`src/rtl/line_dispatcher.sv`:
```
// Line-command dispatcher: walks the rows of a tile and issues one line command per row,
// with per-lane start addresses, spacing commands by at least two cycles.
module line_dispatcher #(
  parameter int X_MAC        = 4,
  parameter int ADDR_LEN     = 13,
  parameter int MAX_LINE_LEN = 10,
  parameter int ROW_LEN      = 10
) (
  input  logic                      clk,
  input  logic                      rst_n,
  input  logic                      start,
  input  logic [ADDR_LEN-1:0]       cfg_base_addr,
  input  logic [ADDR_LEN-1:0]       cfg_lane_stride,
  input  logic [ADDR_LEN-1:0]       cfg_row_stride,
  input  logic [ROW_LEN-1:0]        cfg_num_rows,
  input  logic [MAX_LINE_LEN-1:0]   cfg_linelen,
  input  logic                      cfg_ispad,
  input  logic                      cfg_tofifo,
  input  logic                      cfg_fromfifo,
  input  logic                      ready,
  input  logic                      idle_soon,
  output logic                      valid,
  output logic [ADDR_LEN*X_MAC-1:0] st_addr,
  output logic [MAX_LINE_LEN-1:0]   linelen,
  output logic                      ispad,
  output logic                      tofifo,
  output logic                      fromfifo,
  output logic                      busy,
  output logic                      done
);

  typedef enum logic [2:0] {
    S_IDLE  = 3'd0,
    S_ISSUE = 3'd1,
    S_GAP   = 3'd2,
    S_DRAIN = 3'd3,
    S_FIN   = 3'd4
  } state_t;

  state_t                    r_state, w_state_nxt;
  logic [ADDR_LEN-1:0]       r_lane_stride, w_lane_stride_nxt;
  logic [ADDR_LEN-1:0]       r_row_stride, w_row_stride_nxt;
  logic [ROW_LEN-1:0]        r_num_rows, w_num_rows_nxt;
  logic [MAX_LINE_LEN-1:0]   r_cfg_linelen, w_cfg_linelen_nxt;
  logic                      r_cfg_ispad, w_cfg_ispad_nxt;
  logic                      r_cfg_tofifo, w_cfg_tofifo_nxt;
  logic                      r_cfg_fromfifo, w_cfg_fromfifo_nxt;
  logic [ROW_LEN-1:0]        r_row, w_row_nxt;
  logic [ADDR_LEN-1:0]       r_row_addr, w_row_addr_nxt;
  logic                      r_valid, w_valid_nxt;
  logic [ADDR_LEN*X_MAC-1:0] r_st_addr, w_st_addr_nxt;
  logic [MAX_LINE_LEN-1:0]   r_linelen, w_linelen_nxt;
  logic                      r_ispad, w_ispad_nxt;
  logic                      r_tofifo, w_tofifo_nxt;
  logic                      r_fromfifo, w_fromfifo_nxt;
  logic                      r_busy, w_busy_nxt;
  logic                      r_done, w_done_nxt;

  logic [ROW_LEN-1:0]        w_row_inc;
  logic [ADDR_LEN-1:0]       w_acc;
  logic [ADDR_LEN*X_MAC-1:0] w_lane_addr;

  assign w_row_inc = r_row + 1'b1;

  // Lane addresses of the current row; sums wrap at the address width.
  always_comb begin
    w_acc       = r_row_addr;
    w_lane_addr = '0;
    for (int j = 0; j < X_MAC; j++) begin
      w_lane_addr[j*ADDR_LEN +: ADDR_LEN] = w_acc;
      w_acc = w_acc + r_lane_stride;
    end
  end

  // Next-state and next-output logic.
  always_comb begin
    w_state_nxt        = r_state;
    w_lane_stride_nxt  = r_lane_stride;
    w_row_stride_nxt   = r_row_stride;
    w_num_rows_nxt     = r_num_rows;
    w_cfg_linelen_nxt  = r_cfg_linelen;
    w_cfg_ispad_nxt    = r_cfg_ispad;
    w_cfg_tofifo_nxt   = r_cfg_tofifo;
    w_cfg_fromfifo_nxt = r_cfg_fromfifo;
    w_row_nxt          = r_row;
    w_row_addr_nxt     = r_row_addr;
    w_valid_nxt        = 1'b0;
    w_st_addr_nxt      = r_st_addr;
    w_linelen_nxt      = r_linelen;
    w_ispad_nxt        = r_ispad;
    w_tofifo_nxt       = r_tofifo;
    w_fromfifo_nxt     = r_fromfifo;
    w_busy_nxt         = r_busy;
    w_done_nxt         = 1'b0;
    case (r_state)
      S_IDLE: begin
        if (start) begin
          w_lane_stride_nxt  = cfg_lane_stride;
          w_row_stride_nxt   = cfg_row_stride;
          w_num_rows_nxt     = cfg_num_rows;
          w_cfg_linelen_nxt  = cfg_linelen;
          w_cfg_ispad_nxt    = cfg_ispad;
          w_cfg_tofifo_nxt   = cfg_tofifo;
          w_cfg_fromfifo_nxt = cfg_fromfifo;
          w_row_nxt          = '0;
          w_row_addr_nxt     = cfg_base_addr;
          w_busy_nxt         = 1'b1;
          w_state_nxt        = (cfg_num_rows == '0) ? S_FIN : S_ISSUE;
        end else begin
          w_state_nxt = S_IDLE;
        end
      end
      S_ISSUE: begin
        if (idle_soon) begin
          w_valid_nxt    = 1'b1;
          w_st_addr_nxt  = w_lane_addr;
          w_linelen_nxt  = r_cfg_linelen;
          w_ispad_nxt    = r_cfg_ispad;
          // First row has no upstream FIFO data; last row has no downstream consumer.
          w_tofifo_nxt   = r_cfg_tofifo & (w_row_inc != r_num_rows);
          w_fromfifo_nxt = r_cfg_fromfifo & (r_row != '0);
          w_state_nxt    = S_GAP;
        end else begin
          w_state_nxt = S_ISSUE;
        end
      end
      S_GAP: begin
        w_row_nxt      = w_row_inc;
        w_row_addr_nxt = r_row_addr + r_row_stride;
        w_state_nxt    = (w_row_inc == r_num_rows) ? S_DRAIN : S_ISSUE;
      end
      S_DRAIN: begin
        if (!ready) begin
          w_state_nxt = S_FIN;
        end else begin
          w_state_nxt = S_DRAIN;
        end
      end
      S_FIN: begin
        w_done_nxt  = 1'b1;
        w_busy_nxt  = 1'b0;
        w_state_nxt = S_IDLE;
      end
      default: begin
        w_busy_nxt  = 1'b0;
        w_state_nxt = S_IDLE;
      end
    endcase
  end

  // State and output registers with synchronous active-low reset.
  always_ff @(posedge clk) begin
    if (!rst_n) begin
      r_state        <= S_IDLE;
      r_lane_stride  <= '0;
      r_row_stride   <= '0;
      r_num_rows     <= '0;
      r_cfg_linelen  <= '0;
      r_cfg_ispad    <= 1'b0;
      r_cfg_tofifo   <= 1'b0;
      r_cfg_fromfifo <= 1'b0;
      r_row          <= '0;
      r_row_addr     <= '0;
      r_valid        <= 1'b0;
      r_st_addr      <= '0;
      r_linelen      <= '0;
      r_ispad        <= 1'b0;
      r_tofifo       <= 1'b0;
      r_fromfifo     <= 1'b0;
      r_busy         <= 1'b0;
      r_done         <= 1'b0;
    end else begin
      r_state        <= w_state_nxt;
      r_lane_stride  <= w_lane_stride_nxt;
      r_row_stride   <= w_row_stride_nxt;
      r_num_rows     <= w_num_rows_nxt;
      r_cfg_linelen  <= w_cfg_linelen_nxt;
      r_cfg_ispad    <= w_cfg_ispad_nxt;
      r_cfg_tofifo   <= w_cfg_tofifo_nxt;
      r_cfg_fromfifo <= w_cfg_fromfifo_nxt;
      r_row          <= w_row_nxt;
      r_row_addr     <= w_row_addr_nxt;
      r_valid        <= w_valid_nxt;
      r_st_addr      <= w_st_addr_nxt;
      r_linelen      <= w_linelen_nxt;
      r_ispad        <= w_ispad_nxt;
      r_tofifo       <= w_tofifo_nxt;
      r_fromfifo     <= w_fromfifo_nxt;
      r_busy         <= w_busy_nxt;
      r_done         <= w_done_nxt;
    end
  end

  assign valid    = r_valid;
  assign st_addr  = r_st_addr;
  assign linelen  = r_linelen;
  assign ispad    = r_ispad;
  assign tofifo   = r_tofifo;
  assign fromfifo = r_fromfifo;
  assign busy     = r_busy;
  assign done     = r_done;

endmodule

```
`config.mk`:
```
export PLATFORM = asap7
export DESIGN_NAME = line_dispatcher
export DESIGN_NICKNAME = d
export VERILOG_FILES = /design/src/rtl/line_dispatcher.sv
export SDC_FILE = /design/constraint.sdc
export NUM_CORES = 1
export LEC_CHECK = 0
export ABC_AREA = 1
export BUFFER_PORTS_ARGS = -buffer_cell BUFx2_ASAP7_75t_R
export CORE_ASPECT_RATIO = 0.5
export CORE_MARGIN = 3
export CORE_UTILIZATION = 59
export CORNER = WC
export DETAILED_ROUTE_END_ITERATION = 8
export PLACE_DENSITY = 0.83
export SKIP_LAST_GASP = 1
export SLEW_MARGIN = 15
export SYNTH_ARGS = -nofsm -noshare
export SYNTH_HDL_FRONTEND = slang
export SYNTH_SLANG_ARGS = --single-unit
```
`constraint.sdc`:
```
# times in ps, capacitances in fF
create_clock -name clk -period 910 [get_ports clk]
set_input_delay 227.5 -clock clk [delete_from_list [all_inputs] [get_ports clk]]
set_output_delay 227.5 -clock clk [all_outputs]
set_load 1 [all_outputs]
```
Word-level counts from Yosys, hierarchy flattened:

Cells that the tools add are included.

* latch bits: 0
* input bits: 67
* register bits: 143
* memories kept: 0
* memory bits (writable): 0
* bits in read-only memories: 0
* logic and storage cells: 57

* mux-type cells: 14
* bitwise operators: 3
* $add $sub $neg: 5
* eq/ne operators: 7
* reduce and logical (&&, ||, !) cells: 10
* div/mod/pow operators: 0
* $mul: 0
* shifts and indexed selects: 0
* order comparisons: 0

Operators by type and width (count)
* adder 13 bit: 4
* case mux 13 bit (2 select lines): 1
* case mux 10 bit (2 select lines): 1
* 2-to-1 mux 13 bit: 1
* case mux 3 bit (4 select lines): 1
* adder 10 x 1 -> 10 bit (second input constant): 1
* == test 10 bit: 1
* logical NOT 10 bit: 1
* 2-to-1 mux 10 bit: 1
* != test 10 bit: 1
* AND reduction 2 bit: 5
* nonzero test 10 bit: 1
* 2-to-1 mux 3 bit: 3
* == test 3 x 2 -> 1 bit (second input constant): 2
* 2-to-1 mux 2 bit: 2
* == test 3 x 1 -> 1 bit (second input constant): 1
* == test 3 bit (second input constant): 1
* logical NOT 3 bit: 1
* 2-to-1 mux 1 bit: 3
* OR reduction 3 bit: 1
* AND 1 bit: 2
* != test 2 bit (second input constant): 1
* case mux 1 bit (2 select lines): 1
* nonzero test 2 bit: 1
* inverter 1 bit: 1

Logic depth before layout (Yosys ltp):

Gate-level depths: netlist (run 1).

* depth after elaboration: 4
* depth in mapped cells: 22

Least setup slack after synthesis (run 1):

OpenSTA, ideal clock, no wires.

* path kind: register -> register
* start: reg r_row_addr[1]
* end: reg r_st_addr[50], in the netlist st_addr[50]
* library setup time: 30.0 ps
* data arrival time: 799.5 ps
* period minus slack after synthesis: 829.5 ps
* stages on the path, launching flop included: 22
* slack: 80.5 ps
* path through: DFFHQNx1 -> BUFx3 -> INVx1 -> FAx1 -> INVx1 -> OAI21x1 -> NOR2x1 -> OAI21x1 -> XOR2x2 -> INVx2 -> AOI21x1 -> OAI21x1 -> AND2x2 -> XOR2x2 -> FAx1 -> AOI21x1 -> AOI21x1 -> OAI21x1 -> OAI21x1 -> OAI21x1 -> OR2x2 -> AOI21x1

* cells in the longest elaborated chain, start to end: 3

Ends and longest elaborated chain
* start: declaration: line 49 `logic [ADDR_LEN-1:0] r_row_addr, w_row_addr_nxt;`
* start signal: assignment: line 182 `r_row_addr <= w_row_addr_nxt;`
* adder 13 bit (2 in a row): line 71 `w_acc = w_acc + r_lane_stride;`
* via w_lane_addr[32]: line 61 `logic [ADDR_LEN*X_MAC-1:0] w_lane_addr;`
* adder 13 bit: line 71
* end signal: assignment: line 184 `r_st_addr <= w_st_addr_nxt;`
* end: declaration: line 51 `logic [ADDR_LEN*X_MAC-1:0] r_st_addr, w_st_addr_nxt;`

The timed path passes the listed nets, and every way through them passes these cells.
A chain may end at the register's enable or synchronous reset.

Worst setup path in the final report (run 1):

Same ends and word-level chain as after synthesis.

==> results_dict.tcl, run 1 <==
set metrics [dict create \
    num_vias 8885 \
    fin_tns_setup_ps 0 \
    worstSkewPairLatency_ps 127 \
    final_hold_viol_count 0 \
    synth_ff_type "DFFHQNx1" \
    wl_mm 2.75 \
    totalPowerFinal_uw 492 \
    coreArea_sq_um 209 \
    slew_viol_final 0 \
    ir_drop_v 0.00169 \
    yosysTopAreaCellShare_pct 31.6 \
    fin_nets 1217 \
    clockBufferDepth 2 \
    relSlewSlack_pct 25.2 \
    drt-initial-drc-count 183 \
    place.gp.congestion 0.558 \
    synth_fp_nets 1140 \
    ys_ff_latch 141 \
    critical-path-top-delay-family "compound AO/OA/AOI/OAI gates" \
    status "completed" \
    crit_slowest_cell "DFFHQNx1" \
    path_clk_slew_ps 23 \
    cts.sinks 141 \
    vias_per_cell 7.22 \
    fin_crit_sh_pct 95.4 \
    stdcell_area_sq_um 143 \
    wl_per_cell_microns 2.24 \
    cts_root_buf "BUFx4" \
    drc 0 \
    avgSynthCellArea_sq_um 0.122 \
    period_minus_slack_ps 868 \
    die_width_microns 27.0 \
    ant_nets 0 \
    fmax_mhz 1150 \
    num_io_pins 135 \
    grt_pass1_vias 8342 \
    fin_worst_skew_ps 9.78 \
    critPathLaunchType "register" \
    setup_slack_ps 41.8 \
    yosysSeqAreaShare_pct 31.6 \
    track_usage_pct 7.41 \
    fp-row-count 37 \
    synth_largest_area_cell "DFFHQNx1" \
    crit_buf_inv 2 \
    drt-pass1-iter-count 4 \
    rsz0062_at_grt "no" \
    endpoint_kind "register" \
    syn_inst 1066 \
    cpPeakStageDelay_ps 81 \
    crit_chain "INVx1 -> FAx1 -> BUFx2 -> XOR2x2 -> NOR2x1 -> AOI21x1 -> OAI21x1 -> AOI21x1 -> OAI21x1 -> AND2x2 -> XOR2x2 -> FAx1 -> AOI21x1 -> AOI21x1 -> OAI21x1 -> OAI21x1 -> OAI21x1 -> OR2x2 -> AOI21x1" \
    globalRouteOverflowTotal 0 \
    cts_tree "built" \
    dp_slack_ps 35.8 \
    cp.required_ps 1010 \
    hold_buffers 0 \
    ys_async_sr_fraction_pct 0 \
    die_area_sq_um 445 \
    dp_hpwl_mm 2.16 \
    arrival_ps 969 \
    worstMarginPinSlew_ps 239 \
    syn2layout_area_growth_pct 10.2 \
    yosysMostFrequentCell "INVx1" \
    path_class "reg2reg" \
    synth_area_leaders "DFFHQNx1, OA21x2, XOR2x2, AOI21x1, INVx1" \
    cts_made_buffers 17 \
    start_util_pct 62.1 \
    synth_common_cells "INVx1, DFFHQNx1, OA21x2" \
    cts_resized 0 \
    p_leak_nw 1840 \
    setup_viol 0 \
    power_density_nw_per_um2 3430 \
    dpl_cell_area_sq_um 136 \
    htreeDepth 4 \
    yosys_warnings 1 \
    drive_gt1_share_pct 41.0 \
    yosys.cell_types.count 38 \
    grt_max_degree 77 \
    synth_area_sq_um 130 \
    hold_class "reg2reg" \
    grt_pass1_wl_mm 4.22 \
    cap_violations 0 \
    num_antenna_cells 0 \
    portBuffers 134 \
    die_h_microns 16.5 \
    path_max_fanout 4 \
]
==> cell usage in the layout (no fill, tap or decap), drive strengths merged, types with 4 or more instances in the layout <==
master,instances
INV,177
BUF,176
XOR2,58
AOI221,5
FA,7
AND2,33
OAI21,53
OR3,7
AND3,8
DFFHQN,141
AO21,53
OA21,132
AND4,4
NOR2,60
OR2,4
NAND3,8
XNOR2,20
AOI21,73
OA211,30
AO22,8
NAND2,75
NOR3,7
==> registers in the layout (all words and copies together) (netlist names), 3 cells and up <==
| register | flops |
|---|---|
| r_row_addr | 13 |
| r_num_rows | 10 |
| r_lane_stride | 13 |
| r_state | 3 |
| linelen | 10 |
| r_row_stride | 13 |
| r_cfg_linelen | 10 |
| st_addr | 50 |
| r_row | 10 |
==> routing by layer <==
| layer | GRT usage (%) | up-vias | share of wire (%) | wire length [microns] |
|---|---|---|---|---|
| M5 | 3.89 | 0 | 8.7 | 239 |
| M1 | - | 3563 | - | - |
| M3 | 14.4 | 477 | 45 | 1250 |
| M6 | 0 | 0 | 0 | 0 |
| M2 | 15.2 | 4723 | 36 | 979 |
| M7 | 0 | - | 0 | 0 |
| M4 | 2.70 | 122 | 10 | 283 |
==> power breakdown <==
part / leakage (nW) / total, mW / internal, mW / switching [mW]
Clock: 147 / 0.184 / 0.123 / 0.0608
Combinational: 1310 / 0.135 / 0.0650 / 0.0692
Sequential: 381 / 0.172 / 0.161 / 0.0104
Total: 1840 / 0.492 / 0.350 / 0.140
==> cell type report <==
type                            count  area [sq um]
Multi-Input combinational cell    661          74.1
Clock inverter                      4         0.627
Inverter                          174          7.79
Tap cell                           74          2.16
Sequential cell                   141          41.1
Timing Repair Buffer              148          11.0
Clock buffer                       28          6.60
Fill cell                        1031          66.0
==> path summary, 6_finish.rpt <==
check | from | end | slack (ps) | cells past startpoint
setup / recovery | r_row_addr[1]$_SDFFE_PN0P_ | st_addr[50]$_SDFFE_PN0P_ | 42 | 19
hold / removal | linelen[0]$_SDFFE_PN0P_ | linelen[0]$_SDFFE_PN0P_ | 78 | 1
setup reg to reg | r_row_addr[1]$_SDFFE_PN0P_ | st_addr[50]$_SDFFE_PN0P_ | 42 | 19
hold reg to reg | linelen[0]$_SDFFE_PN0P_ | linelen[0]$_SDFFE_PN0P_ | 78 | 1
==> logic make-up after synthesis <==
group	synth area share, %
adders and majority gates	1.20
xor gates and xnor gates	9.63
buffers and inverters	11.4
DFF	31.6
and+or+nand+nor	15.5
AOI/OAI and AO/OA	30.6
==> per-stage QoR <==
step	util (%)	instances	hold WS, ps
floorplan	-	1066	75.4
CTS	68.4	1227	79.2
detailed placement	64.9	1195	78.8
global route	68.5	1230	81.6
global placement	64.9	1195	77.9
finish	68.5	1230	77.6
==> repair_timing <==
item,CTS,global route
setup buffers,0,3
setup endpoints to repair,0,2
hold endpoints to repair,0,0
Note: power is estimated with default switching activity, not from simulation.
==> inputs of run 2 (changes only) <==
PLACE_DENSITY = 0.84   (was 0.83)
SKIP_CTS_REPAIR_TIMING = 1   (was unset)
==> results_dict.tcl, run 2 (synthesis results as in run 1) <==
set metrics [dict create \
    start_util_pct 62.1 \
    cts.sinks 141 \
    final_hold_viol_count 0 \
    die_width_microns 27.0 \
    totalPowerFinal_uw 467 \
    final_core_util_pct 68.1 \
    dpl_cell_area_sq_um 136 \
    grt_pass1_wl_mm 4.30 \
    rrSetupSlack_ps 36 \
    period_minus_slack_ps 874 \
    wl_m4_microns 294 \
    cap_violations 0 \
    track_usage_pct 7.53 \
    hold_class "reg2reg" \
    critPathCapture "st_addr[50]$_SDFFE_PN0P_" \
    fin_tns_setup_ps 0 \
    fp-row-count 37 \
    place.gp.congestion 0.561 \
    path_max_fanout 5 \
    wl_m3_mm 1.26 \
    fin_nets 1219 \
    fin_crit_sh_pct 96.1 \
    drt-initial-drc-count 239 \
    p_leak_nw 1830 \
    die_h_microns 16.5 \
    dp.cells 1195 \
    crit-reg2reg-launch "r_row_addr[1]$_SDFFE_PN0P_" \
    globalRouteOverflowTotal 0 \
    grt_pass1_vias 8450 \
    slew_viol_final 0 \
    wl_mm 2.77 \
    worstMarginPinSlew_ps 257 \
    drc 0 \
    endpoint_kind "register" \
    rr_endpoint "st_addr[50]$_SDFFE_PN0P_" \
    stdcell_area_sq_um 142 \
    r2r_cells 20 \
    die_area_sq_um 445 \
    final_cells 1230 \
    path_class "reg2reg" \
    status "completed" \
    num_vias 8992 \
    drive_gt1_share_pct 41.0 \
    setup_slack_ps 35.9 \
    portBuffers 134 \
    cts_tree "built" \
    power_density_nw_per_um2 3280 \
    htreeDepth 4 \
    grt_max_degree 78 \
    wl_per_cell_microns 2.25 \
    cts_made_buffers 17 \
    vias_per_cell 7.31 \
    layout_common_cells "INVx1, BUFx2, DFFHQNx1, OA21x2, NAND2x1" \
    arrival_ps 976 \
    critPathLaunch "r_row_addr[1]$_SDFFE_PN0P_" \
    coreArea_sq_um 209 \
    fin_worst_skew_ps 8.46 \
    worstSkewPairLatency_ps 127 \
    syn2layout_area_growth_pct 9.60 \
    num_antenna_cells 0 \
    dp_slack_ps 27.0 \
    drt-pass1-iter-count 4 \
    cp.required_ps 1012 \
    relSlewSlack_pct 19.6 \
    ant_nets 0 \
    num_io_pins 135 \
    clockBufferDepth 2 \
    dp_hpwl_mm 2.17 \
    setup_viol 0 \
    largest_register_ffs 50 \
    whs_ps 77.3 \
    final_common_cell "INVx1" \
    n_fill_cell 1100 \
    ir_drop_v 0.00173 \
    critPathLaunchType "register" \
    path_clk_slew_ps 24 \
    fmax_mhz 1140 \
    cts_root_buf "BUFx4" \
    wl_m2_microns 980 \
]
==> run 2: cell count changes in the layout (fill, tap and decap cells not counted), sizes merged <==
| cell | before | now |
|---|---|---|
| INV | 177 | 179 |
| BUF | 176 | 175 |
| CKINVDC | 1 | 0 |
==> run 2: worst max-delay path, stage by stage (launching register included) <==
cell and delay [ps]:
DFFHQNx1 82, INVx1 54, FAx1 68, INVx1 35
OAI21x1 25, NOR2x1 25, OAI21x1 36, XOR2x2 79
INVx2 25, AOI21x1 48, OAI21x1 33, AND2x2 38
XOR2x2 52, FAx1 59, AOI21x1 32, AOI21x1 25
OAI21x1 22, OAI21x1 26, OAI21x1 22, OR2x2 40
AOI21x1 17
==> run 2: power breakdown <==
part / switching (mW) / internal, mW / total, mW
Clock: 0.0581 / 0.100 / 0.159
Sequential: 0.0105 / 0.161 / 0.172
Combinational: 0.0696 / 0.0655 / 0.136
Total: 0.138 / 0.327 / 0.467
==> run 2: final cells by class <==
| type | instances | area, sq um | share of cell area, % |
|---|---|---|---|
| Clock buffer | 25 | 5.44 | 3.82 |
| Multi-Input combinational cell | 661 | 74.1 | 52.0 |
| Inverter | 174 | 7.79 | 5.46 |
| Tap cell | 74 | 2.16 | 1.51 |
| Sequential cell | 141 | 41.1 | 28.9 |
| Clock inverter | 5 | 0.423 | 0.297 |
| Timing Repair Buffer | 150 | 11.5 | 8.08 |
==> run 2: routing by layer <==
layer | global-route usage (%) | up-vias | part of all wire, %
M7 | 0 | - | 0
M6 | 0 | 0 | 0
M5 | 4.00 | 2 | 8.4
M4 | 2.70 | 132 | 11
M3 | 14.5 | 523 | 45
M2 | 15.7 | 4770 | 35
M1 | - | 3565 | -
==> run 2: how the worst min path moves through the flow <==
stage,from,endpoint,slack [ps],cells after the start
2_1_floorplan,r_cfg_fromfifo$_SDFFE_PN0P_,r_cfg_fromfifo$_SDFFE_PN0P_,75,1
3_3_place_gp,linelen[4]$_SDFFE_PN0P_,linelen[4]$_SDFFE_PN0P_,77,1
3_5_place_dp,st_addr[14]$_SDFFE_PN0P_,st_addr[14]$_SDFFE_PN0P_,78,1
4_1_cts,linelen[4]$_SDFFE_PN0P_,linelen[4]$_SDFFE_PN0P_,79,1
5_1_grt,linelen[4]$_SDFFE_PN0P_,linelen[4]$_SDFFE_PN0P_,80,1
6_report,linelen[4]$_SDFFE_PN0P_,linelen[4]$_SDFFE_PN0P_,77,1
